## config.mk

```make
export PLATFORM = ihp-sg13g2
export DESIGN_NAME = micro_sequencer
export DESIGN_NICKNAME = d
export VERILOG_FILES = /design/src/rtl/micro_sequencer.sv
export SDC_FILE = /design/constraint.sdc
export NUM_CORES = 1
export LEC_CHECK = 0
export BUFFER_PORTS_ARGS = -buffer_cell sg13g2_buf_2
export CAP_MARGIN = 10
export CELL_PAD_IN_SITES_DETAIL_PLACEMENT = 1
export CELL_PAD_IN_SITES_GLOBAL_PLACEMENT = 1
export CORE_MARGIN = 22
export CORE_UTILIZATION = 43
export CTS_BUF_LIST = sg13g2_buf_4
export DETAILED_ROUTE_END_ITERATION = 12
export GPL_ROUTABILITY_DRIVEN = 1
export PLACE_DENSITY = 0.79
export SLEW_MARGIN = 20
export SYNTH_ARGS = -nofsm -noshare
export SYNTH_HDL_FRONTEND = slang
export SYNTH_SLANG_ARGS = --single-unit
```

## constraint.sdc

```tcl
create_clock -name clk -period 0.89 [get_ports clk]
set_input_delay 0.178 -clock clk [delete_from_list [all_inputs] [get_ports clk]]
set_output_delay 0.178 -clock clk [all_outputs]
set_load 0.005 [all_outputs]
```

## src/rtl/micro_sequencer.sv

```systemverilog
// micro_sequencer: registered microprogram sequencer.
// Holds the micro-PC and picks the next microaddress from the microword
// next-address field, opcode dispatch, a LIFO return stack, or upc+1.
// Optional loop counter (modes 4/5) is built when MSEQ_LOOP_EN is defined;
// otherwise modes 4-7 all behave as SEQ.
module micro_sequencer #(
   parameter int AW           = 5,
   parameter int FETCH_ADDR   = 0,
   parameter int JMPNZ_Y_ADDR = 9,
   parameter int JMPNZ_N_ADDR = 11,
   parameter int DEPTH        = 4
) (
   input  logic                       clk,
   input  logic                       reset,
   input  logic                       en,
   input  logic [2:0]                 mode,
   input  logic [AW-1:0]              na,
   input  logic [AW-1:0]              ir,
   input  logic                       z,
   output logic [AW-1:0]              upc,
   output logic [$clog2(DEPTH+1)-1:0] depth,
   output logic                       err
);

   localparam int DW = $clog2(DEPTH + 1);
   localparam int IW = (DEPTH > 1) ? $clog2(DEPTH) : 1;

   localparam logic [AW-1:0] FETCH     = AW'(FETCH_ADDR);
   localparam logic [AW-1:0] JMPNZ_Y   = AW'(JMPNZ_Y_ADDR);
   localparam logic [AW-1:0] JMPNZ_N   = AW'(JMPNZ_N_ADDR);
   localparam logic [DW-1:0] DEPTH_MAX = DW'(DEPTH);

   typedef enum logic [2:0] {
      M_SEQ      = 3'd0,
      M_DISPATCH = 3'd1,
      M_CALL     = 3'd2,
      M_RET      = 3'd3,
      M_LDCNT    = 3'd4,
      M_LOOP     = 3'd5,
      M_RSV6     = 3'd6,
      M_RSV7     = 3'd7
   } mode_e;

   logic [AW-1:0] upc_q, upc_d;
   logic [DW-1:0] depth_q, depth_d;
   logic          err_q, err_d;
   logic [AW-1:0] stack_q [DEPTH];
   logic [AW-1:0] stack_d [DEPTH];
   logic [AW-1:0] upc_inc;
   logic [IW-1:0] push_idx;
   logic [IW-1:0] pop_idx;
`ifdef MSEQ_LOOP_EN
   logic [AW-1:0] cnt_q, cnt_d;
`endif

   // Push goes to the slot just above the top; pop reads the top slot.
   // Both indices are only used when the occupancy makes them in range.
   always_comb begin
      upc_inc  = upc_q + AW'(1);
      push_idx = IW'(depth_q);
      pop_idx  = IW'(depth_q - DW'(1));
   end

   // Next-address selection and stack/error bookkeeping; stall holds all.
   always_comb begin
      upc_d   = upc_q;
      depth_d = depth_q;
      err_d   = err_q;
      stack_d = stack_q;
`ifdef MSEQ_LOOP_EN
      cnt_d   = cnt_q;
`endif
      if (en) begin
         case (mode_e'(mode))
            M_SEQ: upc_d = na;
            M_DISPATCH: begin
               // JMPNZ with zero set falls through to the not-taken path
               if (ir == JMPNZ_Y && z) upc_d = JMPNZ_N;
               else                    upc_d = ir;
            end
            M_CALL: begin
               // Overflowing call still jumps; only the return address is lost
               upc_d = na;
               if (depth_q == DEPTH_MAX) begin
                  err_d = 1'b1;
               end else begin
                  stack_d[push_idx] = upc_inc;
                  depth_d           = depth_q + DW'(1);
               end
            end
            M_RET: begin
               // Underflow recovers to instruction fetch
               if (depth_q == '0) begin
                  err_d = 1'b1;
                  upc_d = FETCH;
               end else begin
                  upc_d   = stack_q[pop_idx];
                  depth_d = depth_q - DW'(1);
               end
            end
`ifdef MSEQ_LOOP_EN
            M_LDCNT: begin
               cnt_d = na;
               upc_d = upc_inc;
            end
            M_LOOP: begin
               if (cnt_q != '0) begin
                  cnt_d = cnt_q - AW'(1);
                  upc_d = na;
               end else begin
                  upc_d = upc_inc;
               end
            end
`endif
            default: upc_d = na;
         endcase
      end
   end

   // State register with synchronous reset; stack contents need no reset.
   always_ff @(posedge clk) begin
      if (reset) begin
         upc_q   <= FETCH;
         depth_q <= '0;
         err_q   <= 1'b0;
`ifdef MSEQ_LOOP_EN
         cnt_q   <= '0;
`endif
      end else begin
         upc_q   <= upc_d;
         depth_q <= depth_d;
         err_q   <= err_d;
`ifdef MSEQ_LOOP_EN
         cnt_q   <= cnt_d;
`endif
      end
      stack_q <= stack_d;
   end

   assign upc   = upc_q;
   assign depth = depth_q;
   assign err   = err_q;

endmodule

```

==> results of run 1 <==
through the flow:
| stage | worst slack (ns) | TNS (ns) | instance area, um2 |
|---|---|---|---|
| global route | -0.1002 | -1.918 | 3734 |
| CTS | -0.03012 | -0.1206 | 3563 |
| floorplan | -0.05661 | -0.2824 | 3008 |
| global placement | -0.1639 | -2.694 | 3364 |
| finish | -0.06854 | -1.041 | 3734 |
| detailed placement | -0.1966 | -3.489 | 3364 |
how the worst max path moves through the flow:
stage,start,to
CTS,depth[1],upc[2]
finish,depth[1],upc[2]
global route,depth[0],stack_q[17]
detailed placement,mode[1],stack_q[7]
global placement,mode[1],stack_q[6]
floorplan,mode[1],stack_q[6]
cells in the mapped netlist:
master / instances
and2_1: 2
nor3_1: 3
nor2_1: 8
xor2_1: 1
nor3_2: 1
buf_4: 3
nand2_1: 8
mux4_1: 5
and3_1: 3
nor4_1: 1
nor2_2: 1
o21ai_1: 10
buf_8: 1
nand3_1: 3
tiehi: 1
and4_1: 1
nand2b_1: 1
nor2b_2: 2
dfrbpq_1: 29
a21oi_1: 11
xnor2_1: 4
mux2_1: 17
buf_2: 2
buf_1: 2
a221oi_1: 4
inv_1: 5
nor2b_1: 4
nand4_1: 6
critical path: cells and delay by family, from the launching register on:
kind / cells / cell delay (ns)
flip-flops: 1 / 0.21
multiplexers: 1 / 0.24
buffers and inverters: 1 / 0.10
AO/OA/AOI/OAI: 2 / 0.27
layout make-up:
class	count	area (um2)	area share [%]
repair buffers	62	633.2	16.96
inverters	5	32.66	0.8746
clock inverters	3	16.33	0.4373
tie cells	29	210.5	5.637
flip-flops and latches	29	1432	38.34
clock buffers	9	130.6	3.499
multi-input cells	96	1279	34.26
power groups by stage:
stage / clock (mW) / sequential [mW] / combinational (mW)
2_1_floorplan: 0 / 1.91 / 0.124
3_3_place_gp: 0 / 1.92 / 0.212
3_5_place_dp: 0 / 1.92 / 0.221
4_1_cts: 0.716 / 1.90 / 0.226
5_1_grt: 0.778 / 1.91 / 0.271
6_report: 0.703 / 1.91 / 0.248
flip-flops by register name, summed over array words and instances (netlist names):
register  flops
depth         3
stack_q      20
upc           5
err           1
layer usage:
layer	track usage, %	vias to the layer above
Metal2	14.41	697
Metal1	-	690
Metal4	0.3953	0
Metal3	8.740	52
Metal5	0	-
logic make-up after synthesis:
kind of cell | count (synthesis) | share of synthesized area [%]
simple gates | 44 | 14.89
flops | 29 | 50.91
xor+xnor | 5 | 2.601
mux | 22 | 17.88
compound gates | 25 | 8.908
buf+inv | 13 | 4.551
other cells | 1 | 0.2601
repair_timing:
item	CTS	global route
gates resized for setup	10	18
setup endpoints to repair	16	23
setup buffers	4	9
pin swaps	8	11
==> out/metrics.yaml, run 1 <==
layout:
  stdcell_count: 233
  fin_nets: 249
  most-common-layout-cells: "buf_2, tiehi, dfrbpq_1, buf_1, mux2_1"
  area_growth_pct: 33.81
  n_antenna_cell: 0
  fill_cells: 406
  final_common_cell: "buf_2"
  final_core_util_pct: 58.68
  drive_gt1_share_pct: 30.04
critical_path:
  reg2reg_slack_ns: -0.07
  cp-end-kind: "flip-flop"
  critPathSlowestCell: "mux4_1"
  path_cells: "buf_8 > mux4_1 > a221oi_1 > a21oi_1"
  reg2regPathDepth: 4
  path_class: "reg2reg"
  r2r-start: "depth[1]"
  cp.required_ns: 0.98
  worstPathArrival_ns: 1.05
  path_max_fanout: 8
  cp-start-kind: "flip-flop"
  critPathMaxStageDelay_ns: 0.24
  rr_endpoint: "upc[2]"
power_and_ir_drop:
  switchingPower_mw: 0.4885
  power.share.switching_pct: 17.08
  power_per_cell_area_nw_per_um2: 766.0
  p_seq_share_pct: 66.7
  p_int_mw: 2.371
  ir_drop_uv: 4975
  total_power_mw: 2.860
  combPwrFrac_pct: 8.7
  p_leak_nw: 162.7
  power_frac_clock_pct: 24.6
floorplan:
  die_h_um: 124.6
  fp-row-count: 21
  taps: 0
  core_um2: 6363
  dieArea_um2: 15520
  die_x_um: 124.6
  start_util_pct: 43.86
  io_pins: 26
clock_tree:
  cts_tree: "done"
  cts_hold_buf: 0
  cts_root_buffer: "buf_4"
  cts-buffers-inserted: 9
  cts_sinks: 29
  clkLatencyLatePin_ns: 0.22
  h-tree-depth: 3
  clock_path_buffers: 2
  clk_pin_slew_ns: 0.04
yosys:
  netlist_instances: 139
  yosysWarnings: 1
  synth_area_leaders: "dfrbpq_1, mux2_1, mux4_1"
  synth_cell_type_count: 28
  ys_seq_elements: 29
  yosys.area.top_type: "dfrbpq_1"
  syn_area_um2: 2791
  avgSynthCellArea_um2: 20.08
  netlist.area_leader.share_pct: 50.91
  ys_seq_area_share_pct: 50.91
route:
  vias: 1439
  ant_nets: 0
  first_iter_violations: 94
  drcViolationCount: 0
  viasPerCell: 6.176
  wl_metal2_um: 4025
  firstDrtPassIters: 4
  metal3_length_um: 2837
  top_layer_used: "Metal4"
  totalWireLength_um: 7104
  wl_metal4_um: 241
  post_drt_wl_per_cell_um: 30.49
status:
  status: "complete, but fails checks"
  violations: "setup timing"
placement:
  portBuffers: 25
  hpwl_um: 4721
  placed_cells: 209
  gp_congestion: 0.5347
timing:
  worst_pin_slew_ns: 0.2268
  setup_viol: 22
  drv_fanout: 0
  fmax_mhz: 1043
  hold_viol: 0
  hold_slack_ns: 0.1174
  setup_ws_ns: -0.06854
  finalClockSkew_ns: 0.007809
  rsz0062_at_grt: "true"
  fin_crit_ns: 0.9585
  period_share_pct: 107.7
  slew_viol_final: 0
  relSlewSlack_pct: 90.95
global_routing:
  grt_overflow_total: 0
  antenna_found_initial: 0
  grt_max_degree: 9
  grt_pass1_wl_um: 9554
  grt.total_usage_pct: 5.696
  grt_pass1_vias: 1430
min_path:
  hold_path_class: "in2reg"
  min_to: "depth[0]"
  whs_path_depth: 2
  hold_path.startpoint: "reset"
flow_run:
  drv_cap: 0
(Power assumes the default switching activity.)
==> run 2, diff against run 1 <==
Settings changed: ABC_AREA from default to 1, CORE_UTILIZATION 43 to 41.
==> out/metrics.yaml, run 2 <==
status:
  status: "complete, but fails checks"
  violations: "setup timing"
layout:
  stdcell_area_um2: 4059
  n_antenna_cell: 0
  fill_cells: 529
  final_common_cell: "buf_2"
  fin_nets: 332
  top_register: "stack_q"
  area_growth_pct: 40.78
  largest_reg_flops: 20
  most-common-layout-cells: "buf_2, inv_1, buf_1, tiehi, dfrbpq_1"
  drive_gt1_share_pct: 30.31
flow_run:
  drv_cap: 0
placement:
  hpwl_um: 5145
  gp_congestion: 0.4880
  portBuffers: 25
  place_area_um2: 3661
critical_path:
  cp-start-kind: "flip-flop"
  path_class: "reg2reg"
  cp-end-kind: "flip-flop"
  path_max_fanout: 5
  worstPathArrival_ns: 1.05
  cp.required_ns: 0.99
timing:
  fin_crit_ns: 0.9459
  setup_viol: 28
  hold_viol: 0
  worst_pin_slew_ns: 0.2475
  finalClockSkew_ns: 0.009175
  fmax_mhz: 1057
  slew_viol_final: 0
  rsz0062_at_grt: "true"
  relSlewSlack_pct: 90.13
  period_share_pct: 106.3
  drv_fanout: 0
  setup_tns_ns: -1.098
  setup_ws_ns: -0.05592
yosys:
  netlist_instances: 203
  ys_seq_area_share_pct: 49.28
  avgSynthCellArea_um2: 14.20
  synth_commonest_cells: "nand2_1, dfrbpq_1, inv_1"
  syn_area_um2: 2883
  synth_cell_type_count: 20
  netlist.area_leader.share_pct: 49.28
  synth_area_leaders: "dfrbpq_1, nand2_1, o21ai_1"
  synthFlopType: "dfrbpq_1"
  yosysMostFrequentCell: "nand2_1"
  yosysWarnings: 1
  yosys.area.top_type: "dfrbpq_1"
  ys_seq_elements: 29
global_routing:
  grt_pass1_vias: 1700
  antenna_found_initial: 0
  grt.total_usage_pct: 6.104
  grt_max_degree: 9
  grt_overflow_total: 0
  grt_pass1_wl_um: 10710
power_and_ir_drop:
  ir_drop_uv: 10480
  p_leak_nw: 165.0
  power_frac_clock_pct: 24.9
  combPwrFrac_pct: 11.3
  p_int_mw: 2.415
  power_per_cell_area_nw_per_um2: 740.1
  p_seq_share_pct: 63.8
  power.share.switching_pct: 19.62
  switchingPower_mw: 0.5893
  total_power_mw: 3.004
clock_tree:
  clk_pin_slew_ns: 0.04
  cts_root_buffer: "buf_4"
  cts_sinks: 29
  cts_tree: "done"
  clkLatencyLatePin_ns: 0.22
  clock_path_buffers: 2
  h-tree-depth: 3
  cts-buffers-inserted: 9
  cts_hold_buf: 0
floorplan:
  fp-row-count: 22
  start_util_pct: 41.51
  io_pins: 26
  die_h_um: 127.9
  die_x_um: 127.9
  core_um2: 6946
  dieArea_um2: 16350
  taps: 0
route:
  totalWireLength_um: 6625
  firstDrtPassIters: 4
  wl_metal2_um: 3895
  drcViolationCount: 0
  metal3_length_um: 2645
  wl_metal4_um: 84
  ant_nets: 0
  viasPerCell: 4.931
  post_drt_wl_per_cell_um: 20.70
  first_iter_violations: 57
  vias: 1578
min_path:
  hold_path_class: "in2reg"
-- run 2: cell count changes in the layout (fill, tap and decap cells not counted), sizes merged, moves of 11 or more --
cell / change
nand2: +29
buf: +12
inv: +30
nor2: +21
o21ai: +11
mux2: -17
-- run 2: stage by stage --
step,util [%],std cells,hold WS (ns),setup WS [ns]
2_1_floorplan,-,231,0.2307,-0.01277
3_3_place_gp,52.72,296,0.2791,-0.09311
3_5_place_dp,52.72,296,0.2794,-0.09132
4_1_cts,57.42,319,0.08470,-0.05034
5_1_grt,58.44,320,0.07826,-0.1361
6_report,58.44,320,0.09473,-0.05592
-- run 2: repair_timing --
item | in CTS | in global routing
pin swaps | 13 | 13
resized for setup | 24 | 18
setup buffers | 7 | 2
setup endpoints to repair | 29 | 29
-- run 2: kinds of logic (layout without fill, tap and decap cells) --
logic type             Yosys count  in the layout  share of synthesized area (%)
buffers and inverters           32            121                          6.860
flip-flops                      29             29                          49.28
XOR/XNOR                         5              5                          2.518
AND/OR/NAND/NOR                 88             88                          25.49
other                            1             29                         0.2518
AO/OA/AOI/OAI                   48             48                          15.60
-- run 2: metal layers --
metal,global-route usage [%],vias up,share of wire (%)
Metal1,-,873,-
Metal2,16.92,687,59
Metal3,8.588,18,40
Metal4,0,0,1.3
Metal5,0,-,0
-- run 2: area by class of cell --
type                    instances  area [um2]  area share (%)
flip-flops and latches         29        1424           35.09
clock inverters                 7       38.10          0.9388
repair buffers                 74       720.3           17.75
clock buffers                   9       130.6           3.219
tie cells                      29       210.5           5.186
multi-input cells             141        1357           33.44
inverters                      31       177.8           4.381
-- run 2: power groups by stage --
stage | Combinational [mW] | Sequential [mW] | Clock (mW)
final | 0.339 | 1.92 | 0.747
after global routing | 0.383 | 1.93 | 0.827
after CTS | 0.328 | 1.92 | 0.770
after detailed placement | 0.300 | 1.93 | 0
after global placement | 0.291 | 1.93 | 0
after floorplan | 0.171 | 1.92 | 0
-- run 2: final timing paths --
kind / from / slack (ns) / endpoint / cells after the start
worst min-delay path: reset / 0.09 / err / 2
worst max register to register: depth[0] / -0.06 / upc[3] / 8
worst min register to register: stack_q[12] / 0.29 / stack_q[12] / 2
worst max-delay path: depth[0] / -0.06 / upc[3] / 8
-- run 2: worst max-delay path, stage by stage, from the launching register on --
cell	delay, ns
dfrbpq_2	0.20
buf_1	0.09
buf_2	0.09
nor2_2	0.07
buf_8	0.09
nand2_1	0.05
o21ai_1	0.07
o21ai_1	0.10
a21oi_1	0.08
